==> src/rtl/rf_pkg.sv <==
// rf_pkg: shared widths, R0 address and write-back entry type for the register file write path.
package rf_pkg;
   localparam int RF_DATA_W = 16;
   localparam int RF_ADDR_W = 4;
   localparam logic [RF_ADDR_W-1:0] R0 = '0;
   typedef struct packed {
      logic [RF_ADDR_W-1:0] addr;
      logic [RF_DATA_W-1:0] data;
   } wb_entry_t;
endpackage

==> src/rtl/rf_wb_fifo.sv <==
// rf_wb_fifo: write-back entry FIFO with occupancy count; storage is exposed for forward lookup.
module rf_wb_fifo
   import rf_pkg::*;
#(
   parameter int DEPTH = 4
) (
   input  logic                       clk,
   input  logic                       reset,
   input  logic                       push,
   input  logic                       pop,
   input  wb_entry_t                  din,
   output wb_entry_t                  head,
   output wb_entry_t                  ents [DEPTH],
   output logic [$clog2(DEPTH)-1:0]   rd_ptr,
   output logic [$clog2(DEPTH+1)-1:0] count,
   output logic                       full,
   output logic                       empty
);
   localparam int PW = $clog2(DEPTH);
   localparam int CW = $clog2(DEPTH + 1);
   wb_entry_t mem [DEPTH];
   logic [PW-1:0] wr_ptr;
   assign head  = mem[rd_ptr];
   assign ents  = mem;
   assign full  = count == CW'(DEPTH);
   assign empty = count == '0;
   always_ff @(posedge clk) begin
      if (push) mem[wr_ptr] <= din;
      if (reset) begin
         wr_ptr <= '0;
         rd_ptr <= '0;
         count  <= '0;
      end else begin
         wr_ptr <= push ? wr_ptr + PW'(1) : wr_ptr;
         rd_ptr <= pop ? rd_ptr + PW'(1) : rd_ptr;
         count  <= count + CW'(push) - CW'(pop);
      end
   end
endmodule

==> src/rtl/rf_writeback.sv <==
// rf_writeback: arbitrates load/ALU results into a FIFO and drains one register write per cycle.
// Define RF_WB_FWD_EN to enable forwarding of pending writes to the operand read ports.
module rf_writeback
   import rf_pkg::*;
#(
   parameter int DATA_W = RF_DATA_W,
   parameter int ADDR_W = RF_ADDR_W,
   parameter int DEPTH  = 4
) (
   input  logic              clk,
   input  logic              reset,
   input  logic              ld_valid,
   output logic              ld_ready,
   input  logic [ADDR_W-1:0] ld_addr,
   input  logic [DATA_W-1:0] ld_data,
   input  logic              alu_valid,
   output logic              alu_ready,
   input  logic [ADDR_W-1:0] alu_addr,
   input  logic [DATA_W-1:0] alu_data,
   output logic              reg_wr,
   output logic [ADDR_W-1:0] addr_Rz,
   output logic [DATA_W-1:0] write_data,
   input  logic [ADDR_W-1:0] addr_Rx,
   input  logic [ADDR_W-1:0] addr_Ry,
   output logic              fwd_Rx_hit,
   output logic [DATA_W-1:0] fwd_Rx_data,
   output logic              fwd_Ry_hit,
   output logic [DATA_W-1:0] fwd_Ry_data,
   output logic              wb_idle
);
   localparam int PW = $clog2(DEPTH);
   localparam int CW = $clog2(DEPTH + 1);
   wb_entry_t din, head;
   wb_entry_t ents [DEPTH];
   logic [PW-1:0] rd_ptr;
   logic [CW-1:0] count;
   logic full, empty, push, ld_fire, alu_fire;
   assign ld_ready  = ~full & ~reset;
   assign alu_ready = ~full & ~ld_valid & ~reset;
   assign ld_fire   = ld_valid & ld_ready;
   assign alu_fire  = alu_valid & alu_ready;
   assign din       = ld_fire ? wb_entry_t'({ld_addr, ld_data}) : wb_entry_t'({alu_addr, alu_data});
   // R0 writes complete the handshake but never reach the register file
   assign push      = (ld_fire & (ld_addr != ADDR_W'(R0))) | (alu_fire & (alu_addr != ADDR_W'(R0)));
   assign wb_idle   = empty & ~reg_wr;
   rf_wb_fifo #(.DEPTH(DEPTH)) u_fifo (
      .clk    (clk),
      .reset  (reset),
      .push   (push),
      .pop    (~empty),
      .din    (din),
      .head   (head),
      .ents   (ents),
      .rd_ptr (rd_ptr),
      .count  (count),
      .full   (full),
      .empty  (empty)
   );
   always_ff @(posedge clk) begin
      if (reset) begin
         reg_wr     <= 1'b0;
         addr_Rz    <= '0;
         write_data <= '0;
      end else begin
         reg_wr     <= ~empty;
         addr_Rz    <= empty ? addr_Rz : head.addr;
         write_data <= empty ? write_data : head.data;
      end
   end
`ifdef RF_WB_FWD_EN
   for (genvar q = 0; q < 2; q++) begin : g_fwd
      logic [ADDR_W-1:0] a;
      logic [DATA_W-1:0] data;
      logic [PW-1:0] idx;
      logic hit;
      assign a = (q == 0) ? addr_Rx : addr_Ry;
      // scan oldest to newest so the newest match overwrites older ones
      always_comb begin
         hit  = reg_wr && addr_Rz == a && a != ADDR_W'(R0);
         data = hit ? write_data : '0;
         idx  = '0;
         for (int i = 0; i < DEPTH; i++) begin
            idx = rd_ptr + PW'(i);
            if (CW'(i) < count && ents[idx].addr == a && a != ADDR_W'(R0)) begin
               hit  = 1'b1;
               data = ents[idx].data;
            end
         end
      end
   end
   assign fwd_Rx_hit  = g_fwd[0].hit;
   assign fwd_Rx_data = g_fwd[0].data;
   assign fwd_Ry_hit  = g_fwd[1].hit;
   assign fwd_Ry_data = g_fwd[1].data;
`else
   logic unused_fwd;
   always_comb begin
      unused_fwd = ^{addr_Rx, addr_Ry, rd_ptr, count};
      for (int i = 0; i < DEPTH; i++) unused_fwd = unused_fwd ^ (^ents[i]);
   end
   assign fwd_Rx_hit  = 1'b0;
   assign fwd_Rx_data = '0;
   assign fwd_Ry_hit  = 1'b0;
   assign fwd_Ry_data = '0;
`endif
endmodule
==> config.mk <==
export PLATFORM = ihp-sg13g2
export DESIGN_NAME = rf_writeback
export DESIGN_NICKNAME = d
export VERILOG_FILES = /design/src/rtl/rf_pkg.sv /design/src/rtl/rf_wb_fifo.sv /design/src/rtl/rf_writeback.sv
export SDC_FILE = /design/constraint.sdc
export NUM_CORES = 1
export LEC_CHECK = 0
export BUFFER_PORTS_ARGS = -buffer_cell sg13g2_buf_2
export CORE_MARGIN = 20
export CORE_UTILIZATION = 35
export CTS_CLUSTER_SIZE = 8
export DETAILED_ROUTE_END_ITERATION = 8
export GPL_TIMING_DRIVEN = 0
export MAX_ROUTING_LAYER = Metal4
export PLACE_DENSITY = 0.55
export SYNTH_ARGS = -nofsm -noshare
export SYNTH_HDL_FRONTEND = slang
export SYNTH_SLANG_ARGS = --single-unit
export TNS_END_PERCENT = 1
==> constraint.sdc <==
create_clock -name clk -period 2.15 [get_ports clk]
set_input_delay 0.1075 -clock clk [delete_from_list [all_inputs] [get_ports clk]]
set_output_delay 0.1075 -clock clk [all_outputs]
set_load 0.05 [all_outputs]
==> impl_metrics.json, run 1 <==
{
  "cts_resized": 0,
  "mappedNetlistArea_sq_mm": 0.00933,
  "final_hold_viol_count": 0,
  "worst_path_largest_cell_delay_ps": 210,
  "drt_iter0_drc": 73,
  "grt_pass1_vias": 3629,
  "cp_num_buf_inv": 3,
  "diodes": 0,
  "crit_path_top_delay_cell": "sg13g2_dfrbpq_1",
  "power.static_leakage_nw": 950,
  "worstHoldPathType": "in -> reg",
  "grt_pass1_wl_um": 27300,
  "antenna_found_initial": 0,
  "dp.cells": 615,
  "route.detailed.wl_per_inst_um": 28.5,
  "crit_chain": "nor2_2 -> nand2_1 -> buf_1 -> buf_1 -> nor2_1 -> buf_2",
  "finalWorstPathRequiredPeriod_ps": 1540,
  "comb_power_share": 0.156,
  "grt_use_total": 0.0831,
  "detailedPlacementHpwl_um": 14500,
  "post-route-cell-area_sq_mm": 0.0119,
  "required_ps": 2040,
  "power.share.clock": 0.257,
  "setup-tns-final_ps": 0,
  "via_per_inst": 5.02,
  "die_width_um": 203,
  "synth_area_per_cell_sq_um": 24.1,
  "post_cts.repair.setup_buffers": 0,
  "grt-ovfl-total": 0,
  "first_pass_iters": 4,
  "num_rows": 42,
  "power.switching_fraction": 0.186,
  "power.switching_w": 0.00121,
  "final-max-slew-violation-count": 0,
  "synthesis.instances": 387,
  "yosysWarningCount": 1,
  "clkTransAtPathRegs_ps": 30,
  "worst_ep_arrival_time_ps": 1430,
  "totalWireLength_um": 18100,
  "worst_setup_path_start_kind": "flip-flop",
  "cts_buffers": 17,
  "grt_setup_unrepaired": "false",
  "p_int_w": 0.00530,
  "critical_path.top_delay_family": "buffers and inverters",
  "clock_path_buffers": 2,
  "htree_num_levels": 4,
  "start_util": 0.361,
  "finalCritPeriodShare": 0.715,
  "critPathMostFrequentCell": "sg13g2_buf_1",
  "clkLatencyLatePin_ps": 300,
  "fmax_mhz": 650,
  "buffer_ports.inserted": 67,
  "pwr-share-seq": 0.586,
  "fanout_violations": 1,
  "drive_above_1_share": 0.168,
  "area_delta_synth_final_pct": 27.3,
  "cts_root_buf": "sg13g2_buf_8",
  "route.detailed.drc": 0,
  "grt_start_max_net_pins": 17,
  "remaining_antenna_violation_count_after_routing": 0,
  "cts_tree": "done",
  "vias": 3191,
  "worst-slew-pin-transition_ps": 465,
  "drv.max_cap_violation_count": 0,
  "power.density_mw_per_mm2": 549,
  "place_area_sq_mm": 0.0111,
  "end_kind": "output port",
  "floorplan.die_area_sq_mm": 0.0413,
  "fin_cells": 636,
  "die_height_um": 203,
  "largest_fanout_on_the_critical_path": 8,
  "status": "finished, violations left",
  "io_pins": 110,
  "failed_checks": "max-fanout violations",
  "timing.setup.critical_path_class": "reg -> out",
  "well_tap_cells": 0,
  "ys_seq_area_frac": 0.567,
  "worst_ir_drop_on_vdd_v": 0.00447,
  "synth_cell_type_count": 27,
  "nets": 686,
  "postCtsHoldBufs": 0,
  "numClockSinks": 108,
  "report.power.total_w": 0.00652,
  "design.core.area_sq_mm": 0.0258,
  "seq_cells_post_synth": 108,
  "setup_viol": 0,
  "finalWeightedCongestion": 0.749,
  "timing.slew.headroom": 0.815,
  "clock_skew_ps": 6.15
}
==> kinds of logic after synthesis <==
kind of cell              count (synthesis)  synth area share
xor gates and xnor gates                  4           0.00622
buffers and inverters                    61            0.0628
and+or+nand+nor                          65            0.0584
AOI/OAI and AO/OA                        27            0.0276
other                                     2           0.00156
muxes                                   120             0.276
DFF                                     108             0.567
==> layer usage <==
layer / global-route usage / wire length [um] / vias up
Metal1: - / - / 1799
Metal2: 0.145 / 9690 / 1381
Metal3: 0.0996 / 8400 / 11
Metal4: 0 / 58 / 0
Metal5: - / 0 / -
==> cell usage after synthesis <==
| library cell | n | area share |
|---|---|---|
| sg13g2_or4_1 | 1 | 0.0016 |
| sg13g2_tiehi | 1 | 0.00078 |
| sg13g2_buf_1 | 43 | 0.033 |
| sg13g2_xnor2_1 | 1 | 0.0016 |
| sg13g2_dfrbpq_1 | 108 | 0.57 |
| sg13g2_inv_1 | 3 | 0.0018 |
| sg13g2_buf_2 | 6 | 0.0058 |
| sg13g2_nand2b_1 | 3 | 0.0029 |
| sg13g2_nand2_1 | 42 | 0.033 |
| sg13g2_nor2b_1 | 1 | 0.00097 |
| sg13g2_mux2_1 | 100 | 0.19 |
| sg13g2_nor4_1 | 1 | 0.0012 |
| sg13g2_nor2_1 | 8 | 0.0062 |
| sg13g2_buf_8 | 8 | 0.020 |
| sg13g2_nor3_1 | 1 | 0.00097 |
| sg13g2_xor2_1 | 3 | 0.0047 |
| sg13g2_or2_1 | 1 | 0.00097 |
| sg13g2_nor2_2 | 1 | 0.0012 |
| sg13g2_and2_1 | 1 | 0.00097 |
| sg13g2_a21oi_2 | 2 | 0.0031 |
| sg13g2_mux4_1 | 20 | 0.082 |
| sg13g2_a22oi_1 | 1 | 0.0012 |
| sg13g2_a21oi_1 | 23 | 0.022 |
| sg13g2_tielo | 1 | 0.00078 |
| sg13g2_buf_4 | 1 | 0.0016 |
| sg13g2_o21ai_1 | 1 | 0.00097 |
| sg13g2_nor3_2 | 5 | 0.0088 |
==> final cells by class <==
type	count	area, sq um
clock buffer	17	749
buffer	58	570
clock inverter	4	21.8
tie	142	1030
inverter	3	16.3
fill	1472	14000
multi-input combinational	216	3440
timing repair buffer	88	760
sequential	108	5290
==> placed cells by master, fill, tap and decap left out, drive strengths merged <==
cell type    n
a21oi       25
a22oi        1
and2         1
buf        163
dfrbpq     108
inv          7
mux2       100
mux4        20
nand2       42
nand2b       3
nor2         9
nor2b        1
nor3         6
nor4         1
o21ai        1
or2          1
or4          1
tiehi      108
tielo       34
xnor2        1
xor2         3
==> stage by stage <==
step / setup slack (ps) / utilization / hold slack (ps)
after global routing: 408 / 0.460 / 51.2
final: 612 / 0.460 / 57.9
after CTS: 571 / 0.460 / 42.5
after global placement: 936 / 0.424 / 284
after detailed placement: 610 / 0.430 / 287
after floorplan: 843 / - / 243
==> path summary, 6_finish.rpt <==
path / startpoint / endpoint / slack, ps / cells after the start
setup / recovery: u_fifo.count[0] / wb_idle / 610 / 6
hold / removal: reset / addr_Rz[3] / 60 / 3
setup reg to reg: u_fifo.count[0] / u_fifo.ents[50] / 620 / 8
hold reg to reg: write_data[4] / write_data[4] / 290 / 2
==> tightest hold or removal path: cells and delay by family <==
family | cells | cell delay [ps]
compound gates | 1 | 40
buf+inv | 2 | 180
==> power groups by stage <==
stage	sequential, W	combinational (W)	clock, W
finish	0.00382	0.00102	0.00168
global route	0.00388	0.00111	0.00178
CTS	0.00383	0.00102	0.00172
detailed placement	0.00386	0.00101	0
global placement	0.00382	0.000986	0
floorplan	0.00384	0.000756	0
==> sequential cells by signal, summed over array words and instances, names as in the netlist <==
name	cells
reg_wr	1
u_fifo.rd_ptr	2
u_fifo.count	3
addr_Rz	4
u_fifo.ents	80
u_fifo.wr_ptr	2
write_data	16
Power figures use the tool's default switching activity.
==> run 2: changes to the inputs <==
--- a/config.mk
+++ b/config.mk
@@ -12,7 +12,7 @@
 export DETAILED_ROUTE_END_ITERATION = 8
 export GPL_TIMING_DRIVEN = 0
 export MAX_ROUTING_LAYER = Metal4
-export PLACE_DENSITY = 0.55
+export PLACE_DENSITY = 0.58
 export SYNTH_ARGS = -nofsm -noshare
 export SYNTH_HDL_FRONTEND = slang
 export SYNTH_SLANG_ARGS = --single-unit
==> constraint.sdc (replaced) <==
create_clock -name clk -period 1.3 [get_ports clk]
set_input_delay 0.065 -clock clk [delete_from_list [all_inputs] [get_ports clk]]
set_output_delay 0.065 -clock clk [all_outputs]
set_load 0.05 [all_outputs]
==> impl_metrics.json, run 2 (synthesis gave the netlist of run 1 again) <==
{
  "status": "finished, violations left",
  "failed_checks": "max-fanout violations",
  "end_kind": "flip-flop",
  "comb_power_share": 0.163,
  "num_rows": 42,
  "fin_cells": 652,
  "post-route-cell-area_sq_mm": 0.0123,
  "worst_ir_drop_on_vdd_v": 0.0131,
  "crit_chain": "nor2_2 -> a21oi_2 -> a22oi_1 -> buf_8 -> nor3_2 -> buf_8 -> buf_1 -> mux2_1",
  "clkTransAtPathRegs_ps": 30,
  "well_tap_cells": 0,
  "final_hold_viol_count": 0,
  "largest_reg_flops": 80,
  "first_pass_iters": 4,
  "design.core.area_sq_mm": 0.0258,
  "route.detailed.drc": 0,
  "grt-ovfl-total": 0,
  "nets": 702,
  "diodes": 0,
  "clock_skew_ps": 4.56,
  "power.share.clock": 0.256,
  "largest_fanout_on_the_critical_path": 7,
  "timing.setup.critical_path_class": "reg -> reg",
  "worst-slew-pin-transition_ps": 292,
  "metal4_usage": 0,
  "finalWeightedCongestion": 0.778,
  "finalCritPeriodShare": 0.944,
  "grt_pass1_vias": 3650,
  "grt_start_max_net_pins": 17,
  "layout.cells.most_common": "sg13g2_tiehi",
  "power.density_mw_per_mm2": 885,
  "postLayoutSetupSlackWorst_ps": 72.3,
  "mostFrequentLayoutCells": "sg13g2_tiehi, sg13g2_dfrbpq_1, sg13g2_mux2_1",
  "area_delta_synth_final_pct": 31.7,
  "worst_path_largest_cell_delay_ps": 190,
  "die_height_um": 203,
  "num-fill-cells": 1483,
  "fanout_violations": 1,
  "drt_iter0_drc": 102,
  "cp_num_buf_inv": 3,
  "critPathMostFrequentCell": "sg13g2_buf_8",
  "dp.cells": 615,
  "drv.max_cap_violation_count": 0,
  "fmax_mhz": 815,
  "io_pins": 110,
  "cts_buffers": 17,
  "worst_setup_path_start_kind": "flip-flop",
  "final-max-slew-violation-count": 0,
  "route.detailed.wl_per_inst_um": 28.3,
  "power.switching_fraction": 0.187,
  "cts_tree": "done",
  "grt_use_total": 0.0842,
  "buffer_ports.inserted": 67,
  "required_ps": 1480,
  "setup_viol": 0,
  "clkLatencyLatePin_ps": 300,
  "totalWireLength_um": 18400,
  "r2r_slack_ps": 70,
  "drive_above_1_share": 0.196,
  "place_ws_ps": -264,
  "worstHoldPathType": "in -> reg",
  "worstRegToRegCells": 8,
  "critical_path.top_delay_family": "buffers and inverters",
  "grt-busiest-layer": "Metal2",
  "numClockSinks": 108,
  "die_width_um": 203,
  "critical_path_depth": 8,
  "via_per_inst": 5.01,
  "floorplan.die_area_sq_mm": 0.0413,
  "p_int_w": 0.00884,
  "power.static_leakage_nw": 930,
  "timing.slew.headroom": 0.883,
  "power.switching_w": 0.00203,
  "cts_root_buf": "sg13g2_buf_8",
  "pwr-share-seq": 0.581,
  "finish.utilization": 0.475,
  "grt_setup_unrepaired": "true",
  "grt.metal2_usage": 0.155,
  "antenna_found_initial": 0,
  "vias": 3266,
  "htree_num_levels": 4,
  "worst_ep_arrival_time_ps": 1410,
  "crit_path_top_delay_cell": "sg13g2_dfrbpq_2",
  "clock_path_buffers": 2,
  "timing.hold.worst_path_depth": 4,
  "grt_pass1_wl_um": 27700,
  "start_util": 0.361,
  "remaining_antenna_violation_count_after_routing": 0,
  "finalWorstPathRequiredPeriod_ps": 1230,
  "gr-usage-metal3": 0.0949,
  "place_area_sq_mm": 0.0111,
  "detailedPlacementHpwl_um": 14800
}
run 2: cell count changes in the layout (fill, tap and decap cells not counted), moves of 2 or more:
cell / change
sg13g2_buf_8: +6
sg13g2_buf_1: -2
sg13g2_dfrbpq_2: +3
sg13g2_dfrbpq_1: -3
sg13g2_buf_2: +5
sg13g2_buf_16: +4
sg13g2_buf_4: +2
run 2: through the flow:
| step | setup TNS [ps] | total power, W | hold slack [ps] |
|---|---|---|---|
| global placement | 0 | 0.00796 | 284 |
| finish | 0 | 0.0109 | 12.9 |
| detailed placement | -15730 | 0.00806 | 288 |
| CTS | -3.68 | 0.0109 | 5.60 |
| global route | -418 | 0.0113 | 22.9 |
| floorplan | 0 | 0.00760 | 200 |
run 2: what timing repair did:
action,CTS,global route
hold endpoints to repair,2,0
gates resized for setup,31,14
hold buffers,1,0
gates cloned,0,0
endpoints found under the setup margin,89,67
setup buffers,3,13
pin swaps,3,9
run 2: final timing paths:
check | from | endpoint
worst max-delay path | u_fifo.count[0] | u_fifo.ents[9]
worst min-delay path | reset | u_fifo.wr_ptr[1]
worst max register to register | u_fifo.count[0] | u_fifo.ents[9]
worst min register to register | write_data[15] | write_data[15]
run 2: power by group through the flow:
stage	Clock (W)	Combinational [W]	Sequential, W
after global routing	0.00294	0.00192	0.00640
after CTS	0.00284	0.00174	0.00633
final	0.00279	0.00177	0.00631
after global placement	0	0.00164	0.00632
after floorplan	0	0.00125	0.00635
after detailed placement	0	0.00169	0.00637
run 2: layer usage:
layer | up-vias | wire length, um
Metal3 | 19 | 8130
Metal1 | 1827 | -
Metal2 | 1420 | 10200
Metal5 | - | 0
Metal4 | 0 | 48
run 2: cell type report:
class	count	area [sq um]	share of cell area
clock inverters	4	21.8	0.00177
inverters	3	16.3	0.00133
clock buffers	17	749	0.0610
plain buffers	57	570	0.0464
tie cells	142	1030	0.0839
multi-input cells	216	3440	0.280
repair buffers	105	1160	0.0944
flip-flops and latches	108	5300	0.431
run 2: worst register-to-register path: stages, from the launching register on:
cell and delay (ps):
sg13g2_dfrbpq_2 190, sg13g2_nor2_2 60, sg13g2_a21oi_2 80, sg13g2_a22oi_1 100, sg13g2_buf_8 110, sg13g2_nor3_2 180
sg13g2_buf_8 130, sg13g2_buf_1 90, sg13g2_mux2_1 170
